==> src/rtl/gpr_file_pkg.sv <==
// Shared CPU definitions for the register bank and its neighbours (the operand
// selector and the control FSM): widths, index/data types and state bit positions.
package gpr_file_pkg;

   localparam int GPR_DATA_W = 16;  // width of one general-purpose register
   localparam int GPR_SEL_W  = 4;   // register-index width, fixed
   localparam int GPR_NREGS  = 16;  // number of registers addressable by GPR_SEL_W

   typedef logic [GPR_SEL_W-1:0]  reg_idx_t;
   typedef logic [GPR_DATA_W-1:0] data_t;

   // One-hot state bit positions shared by the selector and the control FSM.
   localparam int ST_IDLE_BIT   = 0;
   localparam int ST_FETCH_BIT  = 1;
   localparam int ST_DECODE_BIT = 2;
   localparam int ST_OPSEL_BIT  = 3;
   localparam int ST_EXEC_BIT   = 4;
   localparam int ST_MUL_BIT    = 5;
   localparam int ST_WB_BIT     = 6;
   localparam int ST_NUM_STATES = 7;

   // True when an enabled port addresses register idx.
   function automatic logic idx_hit(input logic en, input reg_idx_t sel, input int idx);
      return en && (sel == reg_idx_t'(idx));
   endfunction

endpackage : gpr_file_pkg

==> src/rtl/gpr_scoreboard.sv <==
// Pending-write scoreboard: one lock bit per register, set by the control FSM when
// a multi-cycle result is outstanding and cleared by the write that delivers it.
module gpr_scoreboard
   import gpr_file_pkg::*;
#(
   parameter int NREGS = GPR_NREGS
) (
   input  logic             clk,
   input  logic             rst,
   input  logic             wr_en1,
   input  reg_idx_t         wr_sel1,
   input  logic             wr_en2,
   input  reg_idx_t         wr_sel2,
   input  logic             lock_en,
   input  reg_idx_t         lock_sel,
   input  reg_idx_t         GPR_sel1,
   input  reg_idx_t         GPR_sel2,
   output logic             busy1,
   output logic             busy2,
   output logic [NREGS-1:0] lock_vec
);

   logic [NREGS-1:0] lock_q;
   logic [NREGS-1:0] lock_d;
   logic [NREGS-1:0] clr_mask;
   logic [NREGS-1:0] set_mask;

   // Next lock state: clear on any write to the register, then let a new lock win.
   always_comb begin
      // NOTE: every signal written here gets a default first, so no path leaves it unassigned and no latch is inferred.
      clr_mask = '0;
      set_mask = '0;
      for (int i = 0; i < NREGS; i++) begin
         clr_mask[i] = idx_hit(wr_en1, wr_sel1, i) || idx_hit(wr_en2, wr_sel2, i);
         set_mask[i] = idx_hit(lock_en, lock_sel, i);
      end
      lock_d = (lock_q & ~clr_mask) | set_mask;
   end

   // Lock register with asynchronous reset; the reset edge blocks any set or clear.
   always_ff @(posedge clk or posedge rst) begin
      // NOTE: state is updated with non-blocking assignments so every flop samples pre-edge values.
      if (rst) begin
         lock_q <= '0;
      end else begin
         lock_q <= lock_d;
      end
   end

   // Busy flags look only at the registered locks; a clear landing this edge is not bypassed.
   assign busy1    = lock_q[GPR_sel1];
   assign busy2    = lock_q[GPR_sel2];
   assign lock_vec = lock_q;

endmodule : gpr_scoreboard

==> src/rtl/gpr_file.sv <==
// 16-entry general-purpose register bank: two registered read ports with write-first
// bypass, two write ports (port 2 carries the multiply high half and wins collisions),
// and the pending-write scoreboard used by the control FSM to stall.
module gpr_file
   import gpr_file_pkg::*;
#(
   parameter int                DATA_W    = GPR_DATA_W,
   parameter int                NREGS     = GPR_NREGS,
   parameter logic [DATA_W-1:0] RESET_VAL = '0
) (
   input  logic              clk,
   input  logic              rst,
   input  reg_idx_t          GPR_sel1,
   input  reg_idx_t          GPR_sel2,
   input  logic              rd_en,
   output logic [DATA_W-1:0] rd_data1,
   output logic [DATA_W-1:0] rd_data2,
   input  logic              wr_en1,
   input  reg_idx_t          wr_sel1,
   input  logic [DATA_W-1:0] wr_data1,
   input  logic              wr_en2,
   input  reg_idx_t          wr_sel2,
   input  logic [DATA_W-1:0] wr_data2,
   input  logic              lock_en,
   input  reg_idx_t          lock_sel,
   output logic              busy1,
   output logic              busy2,
   output logic [NREGS-1:0]  lock_vec
);

   logic [DATA_W-1:0] regs_q [NREGS];
   logic [DATA_W-1:0] regs_d [NREGS];
   logic [DATA_W-1:0] rd_data1_q;
   logic [DATA_W-1:0] rd_data1_d;
   logic [DATA_W-1:0] rd_data2_q;
   logic [DATA_W-1:0] rd_data2_d;

   // Post-write register image: port 1 applied first, port 2 second so it wins a collision.
   always_comb begin
      regs_d = regs_q;
      if (wr_en1) begin
         regs_d[wr_sel1] = wr_data1;
      end
      if (wr_en2) begin
         regs_d[wr_sel2] = wr_data2;
      end
   end

   // Read capture from the post-write image, which gives write-first bypass for free.
   always_comb begin
      rd_data1_d = rd_data1_q;
      rd_data2_d = rd_data2_q;
      if (rd_en) begin
         rd_data1_d = regs_d[GPR_sel1];
         rd_data2_d = regs_d[GPR_sel2];
      end
   end

   // Register array and read-port flops; reset restores every entry to RESET_VAL.
   always_ff @(posedge clk or posedge rst) begin
      // NOTE: the array is reset because software may read any register before writing it; this keeps it in flops rather than a RAM macro.
      if (rst) begin
         for (int i = 0; i < NREGS; i++) begin
            regs_q[i] <= RESET_VAL;
         end
         rd_data1_q <= '0;
         rd_data2_q <= '0;
      end else begin
         regs_q     <= regs_d;
         rd_data1_q <= rd_data1_d;
         rd_data2_q <= rd_data2_d;
      end
   end

   assign rd_data1 = rd_data1_q;
   assign rd_data2 = rd_data2_q;

   gpr_scoreboard #(
      .NREGS (NREGS)
   ) u_scoreboard (
      .clk      (clk),
      .rst      (rst),
      .wr_en1   (wr_en1),
      .wr_sel1  (wr_sel1),
      .wr_en2   (wr_en2),
      .wr_sel2  (wr_sel2),
      .lock_en  (lock_en),
      .lock_sel (lock_sel),
      .GPR_sel1 (GPR_sel1),
      .GPR_sel2 (GPR_sel2),
      .busy1    (busy1),
      .busy2    (busy2),
      .lock_vec (lock_vec)
   );

endmodule : gpr_file

==> config.mk <==
export PLATFORM = ihp-sg13g2
export DESIGN_NAME = gpr_file
export DESIGN_NICKNAME = d
export VERILOG_FILES = /design/src/rtl/gpr_file_pkg.sv /design/src/rtl/gpr_scoreboard.sv /design/src/rtl/gpr_file.sv
export SDC_FILE = /design/constraint.sdc
export NUM_CORES = 1
export LEC_CHECK = 0
export BUFFER_PORTS_ARGS = -buffer_cell sg13g2_buf_4
export CORE_MARGIN = 25
export CORE_UTILIZATION = 51
export CTS_CLUSTER_SIZE = 6
export DETAILED_ROUTE_END_ITERATION = 7
export GPL_TIMING_DRIVEN = 0
export HOLD_SLACK_MARGIN = 0.12
export PLACE_DENSITY = 0.69
export SLEW_MARGIN = 15
export SYNTH_ARGS = -nofsm -noshare
export SYNTH_HDL_FRONTEND = slang
export SYNTH_SLANG_ARGS = --single-unit
==> constraint.sdc <==
create_clock -name clk -period 17.6 [get_ports clk]
set_input_delay 1.76 -clock clk [delete_from_list [all_inputs] [get_ports clk]]
set_output_delay 1.76 -clock clk [all_outputs]
set_load 0.05 [all_outputs]
==> ihp-sg13g2_excerpts/config.mk <==
# Some lines of ihp-sg13g2/config.mk
# A value set with ?= is a default, which the design's own settings replace.
export DONT_USE_CELLS += \
sg13g2_lgcp_1 \
sg13g2_sighold \
sg13g2_slgcp_1 \
sg13g2_dfrbp_2
export MIN_ROUTING_LAYER    ?= Metal2
export MAX_ROUTING_LAYER    ?= Metal5
==> ihp-sg13g2_excerpts/tech.lef <==
# Some lines of ihp-sg13g2/lef/sg13g2_tech.lef
LAYER Metal1
  TYPE ROUTING ;
  DIRECTION HORIZONTAL ;
  PITCH 0.42 ;
  WIDTH 0.16 ;
END Metal1
LAYER Metal2
  TYPE ROUTING ;
  DIRECTION VERTICAL ;
  PITCH 0.48 ;
  WIDTH 0.20 ;
END Metal2
LAYER Metal3
  TYPE ROUTING ;
  DIRECTION HORIZONTAL ;
  PITCH 0.42 ;
  WIDTH 0.20 ;
END Metal3
LAYER Metal4
  TYPE ROUTING ;
  DIRECTION VERTICAL ;
  PITCH 0.48 ;
  WIDTH 0.20 ;
END Metal4
LAYER Metal5
  TYPE ROUTING ;
  DIRECTION HORIZONTAL ;
  PITCH 0.42 ;
  WIDTH 0.20 ;
END Metal5
# Some lines of ihp-sg13g2/lef/sg13g2_stdcell.lef
SITE CoreSite
  CLASS CORE ;
  SIZE 0.48 BY 3.78 ;
END CoreSite
==> ihp-sg13g2_excerpts/setRC.tcl <==
# Some lines of ihp-sg13g2/setRC.tcl
# Resistance in kohm and capacitance in pF, per um of wire. Final timing uses extracted values instead.
set_layer_rc -layer Metal2 -resistance 2.53519E-03 -capacitance 1.69121E-04
set_layer_rc -layer Metal3 -resistance 1.54329E-03 -capacitance 1.82832E-04
set_layer_rc -layer Metal4 -resistance 6.31424E-04 -capacitance 1.66454E-04
set_layer_rc -layer Metal5 -resistance 6.84051E-04 -capacitance 8.57431E-05
set_wire_rc -signal -resistance 2.07259E-03 -capacitance 1.73072E-04
set_wire_rc -clock -resistance 2.48603E-03 -capacitance 1.44812E-04
==> ihp-sg13g2_excerpts/cells.lib <==
/* Excerpt of the cell library that the flow read, with its values unchanged. It holds, for a
   selection of cell families, the type with the most total area after synthesis of run 1. Some
   cells of the worst setup path after synthesis of run 1 are included. Some of that path's arcs
   have their delay table, with only the index points near the path's slews and loads. Where several
   tables fit an arc's edges, the slowest sets its delay; tables that set no delay on this path are
   left out. Further tables are examples, with their first few index points only. Other cells,
   attributes and tables are omitted. */
/* ihp-sg13g2/lib/sg13g2_stdcell_typ_1p20V_25C.lib */
library (sg13g2_stdcell_typ_1p20V_25C) {
  delay_model : table_lookup;
  capacitive_load_unit (1,pf);
  leakage_power_unit : "1pW";
  time_unit : "1ns";
  voltage_unit : "1V";
  nom_temperature : 25;
  nom_voltage : 1.2;
  operating_conditions (sg13g2_stdcell_typ_1p20V_25C) {
    process : 1;
    temperature : 25;
    voltage : 1.2;
  }
  power_lut_template (POWER_7x7ds1) {
    variable_1 : input_transition_time;
    variable_2 : total_output_net_capacitance;
  }
  lu_table_template (TIMING_DELAY_7x7ds1) {
    variable_1 : input_net_transition;
    variable_2 : total_output_net_capacitance;
  }
  power_lut_template (passive_POWER_7x1ds1) {
    variable_1 : input_transition_time;
  }
  cell (sg13g2_a22oi_1) {
    area : 10.8486;
    cell_leakage_power : 138.865;
    pin (Y) {
      direction : "output";
      function : "!((A1*A2)+(B1*B2))";
      max_capacitance : 0.3;
    }
    pin (A1) {
      direction : "input";
      capacitance : 0.00310361;
    }
    pin (A2) {
      direction : "input";
      capacitance : 0.00309569;
    }
    pin (B1) {
      direction : "input";
      capacitance : 0.00303787;
    }
    pin (B2) {
      direction : "input";
      capacitance : 0.00301539;
    }
  }
  cell (sg13g2_buf_1) {
    area : 7.2576;
    pin (X) {
      direction : "output";
      function : "A";
      max_capacitance : 0.3;
      timing () {
        related_pin : "A";
        timing_sense : positive_unate;
        timing_type : combinational;
        cell_rise (TIMING_DELAY_7x7ds1) {
          index_1 ("0.0186, 0.0966, 0.174");
          index_2 ("0.0234, 0.039, 0.0648");
          values ( \
            "0.115315, 0.158891, 0.230819", \
            "0.149228, 0.192875, 0.26469", \
            "0.170779, 0.214343, 0.286279" \
          );
        }
      }
    }
    pin (A) {
      direction : "input";
      capacitance : 0.00226339;
    }
  }
  cell (sg13g2_buf_2) {
    area : 9.072;
    pin (X) {
      direction : "output";
      function : "A";
      max_capacitance : 0.6;
      timing () {
        related_pin : "A";
        timing_sense : positive_unate;
        timing_type : combinational;
        cell_rise (TIMING_DELAY_7x7ds1) {
          index_1 ("0.0186, 0.0966");
          index_2 ("0.001, 0.0468");
          values ( \
            "0.0560683, 0.126202", \
            "0.0935084, 0.164723" \
          );
        }
      }
    }
    pin (A) {
      direction : "input";
      capacitance : 0.00261926;
    }
  }
  cell (sg13g2_dfrbpq_1) {
    area : 48.9888;
    cell_leakage_power : 510.516;
    pin (Q) {
      direction : "output";
      function : "IQ";
      max_capacitance : 0.3;
    }
    pin (CLK) {
      direction : "input";
      capacitance : 0.00276968;
      internal_power () {
        rise_power (passive_POWER_7x1ds1) {
          index_1 ("0.0186, 0.0966, 0.174");
          values ( \
            "0.0110468, 0.0106605, 0.0106869" \
          );
        }
      }
    }
    pin (D) {
      direction : "input";
      capacitance : 0.00141962;
    }
    pin (RESET_B) {
      direction : "input";
      capacitance : 0.00508666;
    }
    ff (IQ,IQN) {
      clear : "RESET_B'";
      clocked_on : "CLK";
      next_state : "D";
    }
  }
  cell (sg13g2_mux2_1) {
    area : 18.144;
    cell_leakage_power : 246.339;
    pin (X) {
      direction : "output";
      function : "(!S*A0)+(S*A1)";
      max_capacitance : 0.3;
      internal_power () {
        related_pin : "S";
        rise_power (POWER_7x7ds1) {
          index_1 ("0.0186, 0.0966, 0.174");
          index_2 ("0.001, 0.0234, 0.039");
          values ( \
            "0.00907677, 0.00945737, 0.00948487", \
            "0.00898543, 0.00934673, 0.00940513", \
            "0.00895423, 0.00924473, 0.00930633" \
          );
        }
      }
    }
    pin (A0) {
      direction : "input";
      capacitance : 0.00278055;
    }
    pin (A1) {
      direction : "input";
      capacitance : 0.00288461;
    }
    pin (S) {
      direction : "input";
      capacitance : 0.00505031;
    }
  }
  cell (sg13g2_mux4_1) {
    area : 38.1024;
    pin (X) {
      direction : "output";
      function : "(A0*(!S0*!S1))+(A1*(S0*!S1))+(A2*(!S0*S1))+(A3*(S0*S1))";
      max_capacitance : 0.3;
      timing () {
        related_pin : "A2";
        timing_sense : positive_unate;
        timing_type : combinational;
        cell_fall (TIMING_DELAY_7x7ds1) {
          index_1 ("0.0186, 0.0966");
          index_2 ("0.0234, 0.039, 0.0648, 0.108");
          values ( \
            "0.250933, 0.290518, 0.351305, 0.448405", \
            "0.282889, 0.322916, 0.383259, 0.48058" \
          );
        }
      }
      timing () {
        related_pin : "S0";
        timing_sense : negative_unate;
        timing_type : combinational;
        when : "(A2 * !A3 * S1)";
        cell_fall (TIMING_DELAY_7x7ds1) {
          index_1 ("0.0966, 0.174, 0.3294");
          index_2 ("0.001, 0.0234");
          values ( \
            "0.234428, 0.315231", \
            "0.259685, 0.3404", \
            "0.296848, 0.377372" \
          );
        }
      }
    }
    pin (A0) {
      direction : "input";
      capacitance : 0.0027824;
    }
    pin (A1) {
      direction : "input";
      capacitance : 0.00275974;
    }
    pin (A2) {
      direction : "input";
      capacitance : 0.00278105;
    }
    pin (A3) {
      direction : "input";
      capacitance : 0.00284281;
    }
    pin (S0) {
      direction : "input";
      capacitance : 0.00824878;
    }
    pin (S1) {
      direction : "input";
      capacitance : 0.00501805;
    }
  }
  cell (sg13g2_o21ai_1) {
    area : 9.072;
    cell_leakage_power : 126.64;
    pin (Y) {
      direction : "output";
      function : "!((A1+A2)*B1)";
      max_capacitance : 0.3;
    }
    pin (A1) {
      direction : "input";
      capacitance : 0.00337155;
    }
    pin (A2) {
      direction : "input";
      capacitance : 0.0033406;
    }
    pin (B1) {
      direction : "input";
      capacitance : 0.00320963;
    }
  }
}
Word level (Yosys, flattened, before mapping)
Cells that the tools add are included.
Widths: inputs -> output; s select.
{ "op_classes": {"n_lt_le_gt_ge": 8, "n_eq_ne": 45, "n_mux": 18, "n_bitwise": 7, "reduce_logical": 69} }
{ "ops": {"columns": ["operator", "n"], "rows": [
  ["$bwmux 256", 2],
  ["$mux 256", 2],
  ["$bmux 16 s4", 2],
  ["$demux 16 s4", 2],
  ["$eq 4x4->1 const B", 24],
  ["$mux 16", 6],
  ["$logic_and 1x1->1", 50],
  ["$eq 4x3->1 const B", 12],
  ["$eq 4x2->1 const B", 6],
  ["$ge 5x5->1 const B", 4],
  ["$not 4->5", 4],
  ["$and 16x16->16", 1],
  ["$logic_or 1x1->1", 16],
  ["$not 16->16", 1],
  ["$or 16x16->16", 1],
  ["$eq 4x1->1 const B", 3],
  ["$logic_not 4->1", 3],
  ["$lt 4x5->1 const B", 2],
  ["$lt 5x1->1 const B", 2],
  ["$bmux 1 s4", 2],
  ["$mux 1", 2]
]} }
{ "totals": {"register_bits": 304, "in_bits": 58, "out_inout_bits": 50, "elab_cells": 166} }

Depth between registers and ports, before layout
Gate-level depths: netlist of run 1.
{ "logic_depth": {"ltp_word": 12, "depth_mapped": 13, "ltp_nobuf": 8} }

Cells and area by module
A second synthesis of run 1 with hierarchy kept.
{ "unflattened": {"cells_unflattened": 2033, "hier_area_um2": 35294.7} }
{ "modules_own_cells": {"columns": ["module", "n_inst", "cells_per_inst", "area_per_inst_um2", "seq_area_each_um2"], "rows": [
  ["gpr_file", 1, 1916, 33320.6, 14108.8],
  ["gpr_scoreboard", 1, 117, 1974.1, 783.8]
]} }

Worst setup path before layout of run 1
OpenSTA, ideal clock, no wires.
{ "synth_path": {"path_kind": "input to output", "from": "input port GPR_sel2[0]", "to": "output port busy2", "arrival_ps": 2843, "t_required_ps": 15840, "path_slack_ps": 12997, "path_stages": 5, "path_cell_list": "buf_2 buf_1 buf_1 mux4_1 mux4_1"} }
{ "synth_via": {"elab_chain_len": 2} }
{ "synth_lines": {"columns": ["item", "line_no", "text"], "rows": [
  ["from (decl)", "gpr_file.sv:14", "input reg_idx_t GPR_sel2,"],
  ["$bmux 1 s4", "gpr_scoreboard.sv:52", "assign busy2 = lock_q[GPR_sel2];"],
  ["$mux 1 (not written as such)", "gpr_scoreboard.sv:52", null],
  ["to (decl)", "gpr_file.sv:27", "output logic busy2,"]
]} }
No other way between the ends. The select of a mux whose other input is x is not followed.

Final worst setup path of run 1
{ "layout_path": {"from": "input port GPR_sel1[2]", "to": "output port busy1"} }
{ "layout_via": {"elab_chain_len": 2} }
{ "layout_lines": {"columns": ["item", "line_no", "text"], "rows": [
  ["from (decl)", "gpr_file.sv:13", "input reg_idx_t GPR_sel1,"],
  ["$bmux 1 s4", "gpr_scoreboard.sv:51", "assign busy1 = lock_q[GPR_sel1];"],
  ["$mux 1 (not written as such)", "gpr_scoreboard.sv:51", null],
  ["to (decl)", "gpr_file.sv:26", "output logic busy1,"]
]} }
No other way between the ends. The select of a mux whose other input is x is not followed.

Use of the excerpt's cells after synthesis of run 1
{ "synth_cell_usage": {"columns": ["cell_type", "n", "total_area_um2"], "rows": [
  ["dfrbpq_1", 304, 14892.6],
  ["mux2_1", 258, 4681.2],
  ["o21ai_1", 171, 1551.3],
  ["a22oi_1", 127, 1377.8],
  ["buf_1", 109, 791.1],
  ["mux4_1", 19, 723.9],
  ["buf_2", 45, 408.2],
  ["types not in the excerpt (32)", 1088, 11797.2],
  ["all cells", 2121, 36223.3]
]} }

Slew, load and delay along the worst setup path after synthesis of run 1
OpenSTA, ideal clock, no wires.
{ "synth_path_start": {"path_kind": "input to output", "input_arrival_ns": 1.7600} }
{ "synth_path_arcs": {"columns": ["cell_type", "pins", "edge_in_out", "in_slew_ns", "fanout", "output_load_pF", "arc_delay_ns", "out_arrival_ns"], "rows": [
  ["buf_2", "A -> X", "rise -> rise", 0.0000, 9, 0.0248, 0.0835, 1.8435],
  ["buf_1", "A -> X", "rise -> rise", 0.0608, 10, 0.0290, 0.1494, 1.9929],
  ["buf_1", "A -> X", "rise -> rise", 0.1266, 10, 0.0548, 0.2451, 2.2381],
  ["mux4_1", "S0 -> X", "rise -> fall", 0.2305, 1, 0.0027, 0.2795, 2.5175],
  ["mux4_1", "A2 -> X", "fall -> fall", 0.0410, 1, 0.0500, 0.3257, 2.8432]
]} }
{ "synth_path_end": {"arrival_ns": 2.8432, "t_required_ns": 15.8400, "path_slack_ns": 12.9968} }

==> Flow_metrics.wiki, run 1 <==
{| class="wikitable"
! Metric !! Value
|-
| Detailed-route DRC error count || 0
|-
| Number of nets in the synthesized netlist || 2,179
|-
| Final hold vios || 0
|-
| Leftover overflow at the end of global routing || 0
|-
| FF-to-FF End || rd_data2[2]$_DFFE_PP0P_
|-
| Worst-Skew Late Latency || ~0.36 ns
|-
| Fraction of layout cells with a size suffix above 1 || 0.1508
|-
| P per Cell Area || 58.26 nW/um^2
|-
| Reg2reg path depth || 8
|-
| Library cell occupying the most area in the post-synthesis netlist || sg13g2_dfrbpq_1
|-
| Fill cells || 3,653
|-
| Number of pins with negative max-slew slack in the final report || 0
|-
| Combined area of all synthesized cells || 36,230 sq um
|-
| Remaining antenna violation count || 0
|-
| Most frequent standard cell in the layout excluding fill and tap cells || sg13g2_buf_1
|-
| Mean routed wirelength per cell || 52.36 um
|-
| Total core area || just over 70,000 sq um
|-
| Weighted congestion reported at the end of routability-driven placement || between 0.6 and 0.7
|-
| Transition time of the tightest slew-check pin || 0.5417 ns
|-
| Clock tree sinks || 304
|-
| Total power of the final layout || 2.414 mW
|-
| Clock network power share || 0.306
|-
| Result of the run || complete, no violations
|-
| LEAKAGE || around 2100 nW
|-
| Initial cell density of the core || 0.5149
|-
| Critical path endpoint category || output port
|-
| Violation count after the first detailed-routing iteration || 2,650
|-
| Min-delay worst type || reg -> reg
|-
| Global routing usage summed across all routing layers || 0.1656
|-
| Estimated wirelength of the detail-placed design || 103,300 um
|-
| Launching element type of the critical path || primary input
|-
| Avg Inst Size Synth || 17.08 sq um
|-
| Wire length of the first global-routing pass || 176,400 um
|-
| Die Footprint || 100,200 sq um
|-
| Crit path max fanout || 8
|-
| Origin of the worst min-delay path || u_scoreboard.lock_vec[9]$_DFF_PP0_
|-
| Final-stage net count || 2,514
|-
| Number of hold buffers added after CTS || 0
|-
| Net switching power || 559.1 uW
|-
| TritonCTS clock tree || done
|-
| CTS H-tree lvls || 3
|-
| RSZ-0062 raised after global routing || no
|-
| Max-fanout violation count || 0
|-
| Largest cells by area after synthesis || sg13g2_dfrbpq_1 (41%), sg13g2_mux2_1 (13%), sg13g2_o21ai_1 (4.3%), sg13g2_a22oi_1 (3.8%), sg13g2_a21oi_1 (3.3%)
|-
| FMAX || 174.9 MHz
|-
| Max-cap violations || 0
|-
| Clock root buffer || sg13g2_buf_8
|-
| Sequential cell area || 14,890 sq um
|-
| Worst Hold Margin || 0.3260 ns
|-
| Tightest slew margin relative to the limit || 0.7840
|-
| Tap cell count || 0
|-
| Yosys Warn Count || 1
|-
| Total length of routed wires || 128,800 um
|-
| Number of buffers added by the clock tree synthesis step || 60
|-
| Critical path type || in -> out
|-
| Via density per instance || between 8 and 9
|-
| Die boundary width || approximately 320 um
|-
| Row count || 70
|-
| Count of unique library cells instantiated by Yosys || 39
|-
| Switching Share || 0.2316
|-
| Top Ports || 108
|-
| Layout Utilization || 0.5890
|-
| Leading cell types in the layout, fill and taps excluded || sg13g2_buf_1 (317), sg13g2_dfrbpq_1 (304), sg13g2_mux2_1 (258)
|-
| Required time of the critical path || between 15 and 20 ns
|-
| Share of the clock period used by the worst path || 0.3249
|-
| Crit path time final || 5.718 ns
|-
| Final non-filler cell area || ~41,000 sq um
|-
| Sequential area share after synthesis || 0.4111
|-
| Number of antenna violations at the first check in global routing || 0
|-
| Vias in the first global route || between 15k and 20k
|-
| Fraction of power consumed by sequential logic || 0.491
|-
| Largest net degree at the start of global routing || 9
|-
| Hold Crit Endpoint || u_scoreboard.lock_vec[9]$_DFF_PP0_
|-
| Worst R2R Setup Slack || 16.34 ns
|-
| Internal cell power || 1.853 mW
|-
| Die extent in y || 316.5 um
|-
| I/O Buffers || 65
|-
| Logic pwr share || 0.203
|-
| Setup-violating endpoint count in the final report || 0
|-
| Area of the multi-input gates || around 17,000 sq um
|-
| Placement Cell Area || 38,680 sq um
|-
| Clock-pin slew on the worst setup and hold paths || 0.02 ns
|-
| Register bit total from synthesis || 304
|-
| Count of inserted antenna diode cells || 0
|-
| First-pass DRT Iterations || 5
|-
| Total number of vias || 20.27k
|-
| Buffer count from post-CTS setup fixing || 0
|-
| Post_cts resized || 0
|-
| R2R Path Start || regs_q[2]$_DFF_PP0_
|-
| Max Buffers Root-to-Sink || 3
|-
| Start point of the critical path || GPR_sel1[2]
|-
| Arr. time, crit path || just under 4 ns
|-
| IR drop worst, VDD || 1.489 mV
|-
| Area growth from synthesis to final layout || 14.39%
|-
| Number of cells on the worst hold path || 2
|-
| Final setup skew || 0.01823 ns
|-
| Synthesized instance count || 2,121
|-
| Post-synth top area share || 0.4111
|-
| TNS Setup || 0 ns
|}
## cell usage after synthesis
| cell | number |
|---|---|
| sg13g2_a21o_1 | 15 |
| sg13g2_a21oi_1 | 133 |
| sg13g2_a21oi_2 | 15 |
| sg13g2_a221oi_1 | 72 |
| sg13g2_a22oi_1 | 127 |
| sg13g2_and2_1 | 34 |
| sg13g2_and3_1 | 10 |
| sg13g2_and4_1 | 1 |
| sg13g2_buf_1 | 109 |
| sg13g2_buf_16 | 7 |
| sg13g2_buf_2 | 45 |
| sg13g2_buf_4 | 57 |
| sg13g2_buf_8 | 49 |
| sg13g2_dfrbpq_1 | 304 |
| sg13g2_dlygate4sd2_1 | 1 |
| sg13g2_inv_1 | 60 |
| sg13g2_mux2_1 | 258 |
| sg13g2_mux2_2 | 35 |
| sg13g2_mux4_1 | 19 |
| sg13g2_nand2_1 | 125 |
| sg13g2_nand2_2 | 1 |
| sg13g2_nand2b_1 | 78 |
| sg13g2_nand2b_2 | 3 |
| sg13g2_nand3_1 | 22 |
| sg13g2_nand3b_1 | 11 |
| sg13g2_nand4_1 | 10 |
| sg13g2_nor2_1 | 160 |
| sg13g2_nor2_2 | 12 |
| sg13g2_nor2b_1 | 43 |
| sg13g2_nor2b_2 | 3 |
| sg13g2_nor3_1 | 19 |
| sg13g2_nor3_2 | 1 |
| sg13g2_nor4_1 | 27 |
| sg13g2_nor4_2 | 11 |
| sg13g2_o21ai_1 | 171 |
| sg13g2_or2_1 | 42 |
| sg13g2_or2_2 | 1 |
| sg13g2_or3_1 | 22 |
| sg13g2_or4_1 | 8 |
## worst max path at each step
stage / to / slack (ns) / depth (start not counted)
global placement: regs_q[191]$_DFF_PP0_ / 8.24 / 2
finish: busy1 / 11.88 / 10
detailed placement: busy1 / 12.01 / 10
CTS: busy1 / 12.00 / 10
global route: busy1 / 11.91 / 10
floorplan: rd_data1[0]$_DFFE_PP0P_ / 10.51 / 1
## flip-flops by register name, summed over array words and instances, names as in the netlist
signal and flops:
rd_data1 16, rd_data2 16, regs_q 256, u_scoreboard.lock_vec 16
## through the flow
step                      std cells  setup WS, ns
after CTS                      2460         12.00
after detailed placement       2394         12.01
after global routing           2460         11.91
final                          2460         11.88
after floorplan                2121         10.51
after global placement         2186         8.236
## kinds of logic (layout without fill, tap and decap cells)
group,count (synthesis),count (layout),synth area share
multiplexers,312,312,0.1685
AND/OR/NAND/NOR,644,644,0.1600
AO/OA/AOI/OAI,533,533,0.1543
buffers and inverters,328,667,0.1060
flip-flops,304,304,0.4111
## worst max-delay path, stage by stage
cell and delay [ns]:
sg13g2_buf_4 0.10, sg13g2_buf_1 0.14, sg13g2_buf_1 0.34, sg13g2_buf_2 0.23
sg13g2_buf_1 0.27, sg13g2_buf_2 0.19, sg13g2_buf_1 0.36, sg13g2_mux4_1 0.22
sg13g2_mux4_1 0.21, sg13g2_buf_4 0.12
## per-layer routing
metal,wire [um],up-vias,GRT usage
Metal2,50410,9701,0.3655
Metal5,2171,-,0.006849
Metal1,-,8476,-
Metal4,19310,152,0.03781
Metal3,56920,1942,0.2652
## area by class of cell
cell class / count / area share
Inverter: 60 / 0.007881
Clock inverter: 1 / 0.0001751
Sequential cell: 304 / 0.3594
Timing Repair Buffer: 273 / 0.05919
Multi-Input combinational cell: 1489 / 0.4222
Buffer: 268 / 0.08481
Clock buffer: 65 / 0.06642
## power groups by stage
stage / combinational [mW] / clock (mW) / sequential [mW]
finish: 0.490 / 0.740 / 1.19
global route: 0.515 / 0.758 / 1.19
CTS: 0.475 / 0.730 / 1.18
detailed placement: 0.470 / 0 / 1.19
global placement: 0.447 / 0 / 1.21
floorplan: 0.298 / 0 / 1.23
(Power assumes the default switching activity.)
==> run 2: changes to the inputs <==
==> constraint.sdc (replaced) <==
create_clock -name clk -period 5.5 [get_ports clk]
set_input_delay 0.55 -clock clk [delete_from_list [all_inputs] [get_ports clk]]
set_output_delay 0.55 -clock clk [all_outputs]
set_load 0.05 [all_outputs]
==> run 2 against run 1 <==
Hold slack better by 0.0081 ns. Utilization hardly changed. Sequential power rose to 3.2 times the previous value. Register-to-register slack got worse by 12 ns. Non-clock buffer count stayed put. Die area unchanged. Via count about the same. First-iteration DRC count up 1.6%. Cell area is essentially flat. Routed wire length grew 0.35%. Critical path depth unchanged. Combinational power rose to 3.2 times the previous value. Critical path type unchanged. Largest cell class unchanged. Largest power group unchanged.
==> Flow_metrics.wiki, run 2 (synthesis results as in run 1) <==
{| class="wikitable"
! Metric !! Value
|-
| Result of the run || complete, no violations
|-
| Critical path type || in -> out
|-
| Layout Utilization || 0.5890 (about the same)
|-
| Critical-path cell list || buf_4 > buf_1 > buf_1 > buf_2 > buf_1 > buf_2 > buf_1 > mux4_1 > mux4_1 > buf_4
|-
| IR drop worst, VDD || 6.157 mV (+310%)
|-
| Max Buffers Root-to-Sink || 3 (unchanged)
|-
| Tightest slew margin relative to the limit || 0.7859 (+0.001979)
|-
| Vias in the first global route || 19.17k (+0.38%)
|-
| Row count || 70 (unchanged)
|-
| Critical path's most frequent cell || sg13g2_buf_1
|-
| Clock-pin slew on the worst setup and hold paths || 0.03 ns (about the same)
|-
| I/O Buffers || 65 (unchanged)
|-
| Fraction of layout cells with a size suffix above 1 || 0.1512 (+0.0004065)
|-
| Cell at the slowest stage of the critical path || sg13g2_buf_1
|-
| Count of inserted antenna diode cells || 0 (unchanged)
|-
| Launching element type of the critical path || primary input
|-
| Mean routed wirelength per cell || 52.54 um (+0.35%)
|-
| Final hold vios || 0 (unchanged)
|-
| Internal cell power || 5.930 mW (+220%)
|-
| Total length of routed wires || 129,300 um (+0.35%)
|-
| Clock tree sinks || 304 (unchanged)
|-
| Top Ports || 108 (unchanged)
|-
| Die extent in y || 316.5 um (unchanged)
|-
| Die boundary width || 316.5 um (unchanged)
|-
| Violation count after the first detailed-routing iteration || 2,692 (+1.6%)
|-
| Initial cell density of the core || 0.5149 (unchanged)
|-
| Logic pwr share || 0.203 (about the same)
|-
| Arr. time, crit path || 2.72 ns (-1.24 ns)
|-
| Clock root buffer || sg13g2_buf_8
|-
| Area growth from synthesis to final layout || 14.39% (about the same)
|-
| Number of pins with negative max-slew slack in the final report || 0 (unchanged)
|-
| Final setup skew || 0.01199 ns (-0.006239 ns)
|-
| Crit path largest cell delay || 0.38 ns (+0.02 ns)
|-
| Flip-flop count of the largest register after layout || 256 (unchanged)
|-
| Leftover overflow at the end of global routing || 0 (unchanged)
|-
| Crit path max fanout || 8 (unchanged)
|-
| Number of buffers added by the clock tree synthesis step || 60 (unchanged)
|-
| First-pass DRT Iterations || 7 (+2)
|-
| Detailed-route DRC error count || 0 (unchanged)
|-
| Most frequent standard cell in the layout excluding fill and tap cells || sg13g2_buf_1
|-
| FMAX || 305.4 MHz
|-
| Wire length of the first global-routing pass || 176,300 um (about the same)
|-
| Leading cell types in the layout, fill and taps excluded || sg13g2_buf_1 (317), sg13g2_dfrbpq_1 (304), sg13g2_mux2_1 (258)
|-
| Required time of the critical path || 4.95 ns (-10.89 ns)
|-
| TNS Setup || 0 ns (unchanged)
|-
| TritonCTS clock tree || done
|-
| Net switching power || 1.800 mW (+220%)
|-
| Clock network power share || 0.306 (about the same)
|-
| Non-filler cells in the finished layout || 2,460 (unchanged)
|-
| Final-stage net count || 2,514 (unchanged)
|-
| Crit path time final || 3.275 ns
|-
| Register ranked first by flip-flop count || regs_q
|-
| Buffer count from post-CTS setup fixing || 0 (unchanged)
|-
| Via density per instance || 8.234 (about the same)
|-
| Fraction of power consumed by sequential logic || 0.491 (about the same)
|-
| Weighted congestion reported at the end of routability-driven placement || 0.5959 (-1.8%)
|-
| Total core area || 70,360 sq um (unchanged)
|-
| RSZ-0062 raised after global routing || no
|-
| Switching Share || 0.2328 (+0.001212)
|-
| Largest net degree at the start of global routing || 9 (unchanged)
|-
| CTS H-tree lvls || 3 (unchanged)
|-
| Max-fanout violation count || 0 (unchanged)
|-
| Number of hold buffers added after CTS || 0 (unchanged)
|-
| Global routing usage summed across all routing layers || 0.1658 (about the same)
|-
| Max-cap violations || 0 (unchanged)
|-
| Setup-violating endpoint count in the final report || 0 (unchanged)
|-
| Remaining antenna violation count || 0 (unchanged)
|-
| Transition time of the tightest slew-check pin || 0.5367 ns (-0.004962 ns)
|-
| Estimated wirelength of the detail-placed design || 103,700 um (+0.40%)
|-
| Critical path endpoint category || output port
|-
| Tap cell count || 0 (unchanged)
|-
| P per Cell Area || 186.6 nW/um^2 (+220%)
|-
| Total number of vias || 20.26k (-0.074%)
|-
| Worst Hold Margin || 0.3342 ns (+0.008144 ns)
|-
| Worst-Skew Late Latency || 0.35 ns (about the same)
|-
| Number of antenna violations at the first check in global routing || 0 (unchanged)
|-
| Share of the clock period used by the worst path || 0.5954
|-
| LEAKAGE || 2116 nW (-0.56%)
|-
| Number of cells in the design after placement || 2,394 (unchanged)
|-
| Min-delay worst type || reg -> reg
|-
| Die Footprint || 100,200 sq um (unchanged)
|-
| Post_cts resized || 0 (unchanged)
|}
## run 2: area by class of cell
| class | count | area, sq um |
|---|---|---|
| Clock buffer | 65 | 2752 |
| Clock inverter | 1 | 7.258 |
| Sequential cell | 304 | 14890 |
| Inverter | 60 | 328.4 |
| Multi-Input combinational cell | 1489 | 17490 |
| Fill cell | 3698 | 28920 |
| Timing Repair Buffer | 273 | 2453 |
| Buffer | 268 | 3514 |
## run 2: metrics by stage
step / area [sq um] / total power, mW / setup WS [ns]
CTS: 41440 / 7.646 / 2.354
global route: 41440 / 7.889 / 2.233
floorplan: 36230 / 4.846 / 2.153
detailed placement: 38680 / 5.315 / 2.366
global placement: 37170 / 5.263 / 0.8676
finish: 41440 / 7.732 / 2.225
## run 2: critical path, delay by kind of cell
family | cells | cell delay (ns)
buffers and inverters | 8 | 1.74
muxes | 2 | 0.42
## run 2: worst paths after layout
path / depth (start not counted) / from / slack [ns] / endpoint
min: 2 / regs_q[220]$_DFF_PP0_ / 0.33 / regs_q[220]$_DFF_PP0_
min in group asynchronous: 4 / rst / 0.85 / regs_q[9]$_DFF_PP0_
max in group asynchronous: 7 / rst / 3.62 / regs_q[192]$_DFF_PP0_
max: 10 / GPR_sel1[2] / 2.23 / busy1
min reg2reg: 2 / regs_q[220]$_DFF_PP0_ / 0.33 / regs_q[220]$_DFF_PP0_
max reg2reg: 6 / regs_q[63]$_DFF_PP0_ / 4.20 / rd_data1[15]$_DFFE_PP0P_
## run 2: power groups by stage
stage | clock network [mW] | registers (mW) | logic, mW
6_report | 2.37 | 3.79 | 1.57
5_1_grt | 2.42 | 3.81 | 1.65
4_1_cts | 2.34 | 3.79 | 1.52
3_5_place_dp | 0 | 3.81 | 1.50
3_3_place_gp | 0 | 3.84 | 1.43
2_1_floorplan | 0 | 3.89 | 0.952
## run 2: routing by layer
layer   global-route usage  wire (um)  up-vias  part of all wire
Metal1                   -          -     8466                 -
Metal2              0.3590      50360     9783              0.39
Metal3              0.2682      57780     1865              0.45
Metal4             0.04573      19370      142              0.15
Metal5            0.003167       1747        -             0.014
==> run 3: changes to the inputs <==
--- a/config.mk
+++ b/config.mk
@@ -12,7 +12,7 @@
 export DETAILED_ROUTE_END_ITERATION = 7
 export GPL_TIMING_DRIVEN = 0
 export HOLD_SLACK_MARGIN = 0.12
-export PLACE_DENSITY = 0.69
+export PLACE_DENSITY = 0.71
 export SLEW_MARGIN = 15
 export SYNTH_ARGS = -nofsm -noshare
 export SYNTH_HDL_FRONTEND = slang
==> constraint.sdc (replaced) <==
create_clock -name clk -period 2.6 [get_ports clk]
set_input_delay 0.26 -clock clk [delete_from_list [all_inputs] [get_ports clk]]
set_output_delay 0.26 -clock clk [all_outputs]
set_load 0.05 [all_outputs]
==> run 3 against run 2 <==
Cell count is essentially flat. Hold slack got worse by 0.15 ns. Critical path depth stayed put. First-iteration DRC count is 4.1% lower. Cell area about the same. Die area unchanged. Clock skew up 0.0077 ns. Count of clock-buffer cells in the layout unchanged. Register-to-register slack lost 2.9 ns. Setup slack got worse by 2.2 ns. Combinational power rose by 110%. Non-clock buffer count down 1.
==> Flow_metrics.wiki, run 3 (synthesis results as in run 1) <==
{| class="wikitable"
! Metric !! Value
|-
| Tightest slew margin relative to the limit || 0.7824 (-0.003551)
|-
| Die boundary width || 316.5 um (unchanged)
|-
| Count of inserted antenna diode cells || 0 (unchanged)
|-
| Share of the clock period used by the worst path || 0.9857
|-
| Area growth from synthesis to final layout || 14.39% (about the same)
|-
| Final setup skew || 0.01967 ns (+0.007682 ns)
|-
| Crit path max fanout || 8 (unchanged)
|-
| Most frequent standard cell in the layout excluding fill and tap cells || sg13g2_buf_1
|-
| Placement Cell Area || 38,680 sq um (about the same)
|-
| Setup-violating endpoint count in the final report || 0 (unchanged)
|-
| CTS H-tree lvls || 3 (unchanged)
|-
| Leading cell types in the layout, fill and taps excluded || sg13g2_buf_1 (315), sg13g2_dfrbpq_1 (304), sg13g2_mux2_1 (258)
|-
| Crit path time final || around 2.6 ns
|-
| Die Footprint || 100,200 sq um (unchanged)
|-
| Final non-filler cell area || 41,440 sq um (about the same)
|-
| RSZ-0062 raised after global routing || no
|-
| Metal4 WL || 20,040 um (+3.5%)
|-
| Required time of the critical path || 2.34 ns (-2.61 ns)
|-
| Termination of the worst setup path || busy1
|-
| Flip-flop count of the largest register after layout || 256 (unchanged)
|-
| Routed length on Metal3 || 56,060 um (-3.0%)
|-
| Worst-Skew Late Latency || 0.36 ns (about the same)
|-
| Final hold vios || 0 (unchanged)
|-
| Post-route Metal2 wirelength || 49,890 um (-0.94%)
|-
| Register ranked first by flip-flop count || regs_q
|-
| Max-cap violations || 0 (unchanged)
|-
| I/O Buffers || 65 (unchanged)
|-
| Tap cell count || 0 (unchanged)
|-
| Number of pins with negative max-slew slack in the final report || 0 (unchanged)
|-
| Max-fanout violation count || 0 (unchanged)
|-
| Clock root buffer || sg13g2_buf_8
|-
| Launching element type of the critical path || primary input
|-
| Number of antenna violations at the first check in global routing || 0 (unchanged)
|-
| Total number of vias || 20.21k (-0.22%)
|-
| Number of buffers added by the clock tree synthesis step || 60 (unchanged)
|-
| Start point of the critical path || GPR_sel1[2]
|-
| Transition time of the tightest slew-check pin || 0.5456 ns (+0.008904 ns)
|-
| Leftover overflow at the end of global routing || 0 (unchanged)
|-
| Via density per instance || 8.219 (-0.18%)
|-
| First-pass DRT Iterations || 6 (-1)
|-
| Arr. time, crit path || 2.30 ns (-0.42 ns)
|-
| Reg2reg path depth || 6 (unchanged)
|-
| Clock-pin slew on the worst setup and hold paths || 0.02 ns (about the same)
|-
| Initial cell density of the core || 0.5149 (unchanged)
|-
| Weighted congestion reported at the end of routability-driven placement || 0.5920 (-0.65%)
|-
| FMAX || roughly 390 MHz
|-
| TritonCTS clock tree || done
|-
| Clock tree sinks || 304 (unchanged)
|-
| Die extent in y || 316.5 um (unchanged)
|-
| Detailed-route DRC error count || 0 (unchanged)
|-
| R2R Path Start || regs_q[165]$_DFF_PP0_
|-
| Wire length of the first global-routing pass || 175,300 um (-0.55%)
|-
| Vias in the first global route || 18.86k (-1.6%)
|-
| Total length of routed wires || 128,600 um (-0.48%)
|-
| Total core area || 70,360 sq um (unchanged)
|-
| Estimated wirelength of the detail-placed design || 102,600 um (-1.1%)
|-
| Min-delay worst type || in -> reg
|-
| Max Buffers Root-to-Sink || 3 (unchanged)
|-
| P per Cell Area || 395.0 nW/um^2 (+110%)
|-
| Critical path endpoint category || output port
|-
| FF-to-FF End || rd_data2[5]$_DFFE_PP0P_
|-
| Result of the run || complete, no violations
|-
| Buffer count from post-CTS setup fixing || 0 (unchanged)
|-
| Critical path type || in -> out
|-
| Final-stage net count || 2,513 (-0.040%)
|-
| Fraction of layout cells with a size suffix above 1 || 0.1517 (+0.0004682)
|-
| TNS Setup || 0 ns (unchanged)
|-
| Remaining antenna violation count || 0 (unchanged)
|-
| Violation count after the first detailed-routing iteration || 2,581 (-4.1%)
|-
| Mean routed wirelength per cell || 52.31 um (-0.44%)
|-
| Global routing usage summed across all routing layers || 0.1646 (-0.001169)
|-
| Row count || 70 (unchanged)
|-
| Top Ports || 108 (unchanged)
|-
| Largest net degree at the start of global routing || 9 (unchanged)
|-
| LEAKAGE || 2128 nW (+0.57%)
|-
| IR drop worst, VDD || 15.10 mV (+150%)
|-
| Worst R2R Setup Slack || 1.29 ns (-2.91 ns)
|}
## run 3: changes by cell type in the layout (fill, tap and decap cells not counted)
cell	before	now
sg13g2_buf_2	45	46
sg13g2_inv_4	0	1
sg13g2_buf_1	317	315
sg13g2_inv_2	2	1
## run 3: critical path, stage by stage
cell and delay [ns]:
sg13g2_buf_4 0.10, sg13g2_buf_1 0.17, sg13g2_buf_1 0.35, sg13g2_buf_2 0.22, sg13g2_buf_1 0.27, sg13g2_buf_2 0.19, sg13g2_buf_2 0.23, sg13g2_mux4_1 0.19
sg13g2_mux4_1 0.20, sg13g2_buf_4 0.12
## run 3: final cells by class
cell class / count / area (sq um)
Fill cell: 3625 / 28920
Multi-Input combinational cell: 1489 / 17490
Sequential cell: 304 / 14890
Buffer: 268 / 3514
Clock buffer: 65 / 2752
Timing Repair Buffer: 272 / 2448
Inverter: 60 / 332.0
Clock inverter: 1 / 7.258
## run 3: how the worst min path moves through the flow
stage                                         end  slack (ns)  cells after the start                  from
6_report       u_scoreboard.lock_vec[2]$_DFF_PP0_        0.18                      3           lock_sel[1]
5_1_grt        u_scoreboard.lock_vec[2]$_DFF_PP0_        0.16                      3           lock_sel[1]
4_1_cts        u_scoreboard.lock_vec[2]$_DFF_PP0_        0.15                      3           lock_sel[1]
3_5_place_dp                 regs_q[79]$_DFF_PP0_        0.31                      2  regs_q[79]$_DFF_PP0_
3_3_place_gp                 regs_q[79]$_DFF_PP0_        0.30                      2  regs_q[79]$_DFF_PP0_
2_1_floorplan                regs_q[79]$_DFF_PP0_        0.29                      2  regs_q[79]$_DFF_PP0_
## run 3: timing repair
item	in CTS	in global routing
hold endpoints to repair	0	0
hold buffers	0	0
resized for setup	1	0
endpoints found under the setup margin	1	0
## run 3: per-layer routing
metal,up-vias,track usage,part of all wire
Metal1,8463,-,-
Metal2,9535,0.3530,0.39
Metal3,1977,0.2620,0.44
Metal4,236,0.05146,0.16
Metal5,-,0.005473,0.021
## run 3: metrics by stage
stage               total power [mW]    util  std cells  setup slack (ns)  hold WS [ns]
floorplan                      10.21       -       2121            0.8067        0.2903
global placement               11.07  0.5284       2186           0.04343        0.3047
detailed placement             11.24  0.5497       2393           -0.1853        0.3150
CTS                            16.17  0.5890       2459            0.1055        0.1525
global route                   16.69  0.5890       2459          0.002103        0.1629
finish                         16.37  0.5890       2459           0.03730        0.1801
## run 3: report_power, final
part | internal (mW) | switching, mW
combinational | 1.44 | 1.88
sequential | 7.75 | 0.268
clock | 3.36 | 1.67
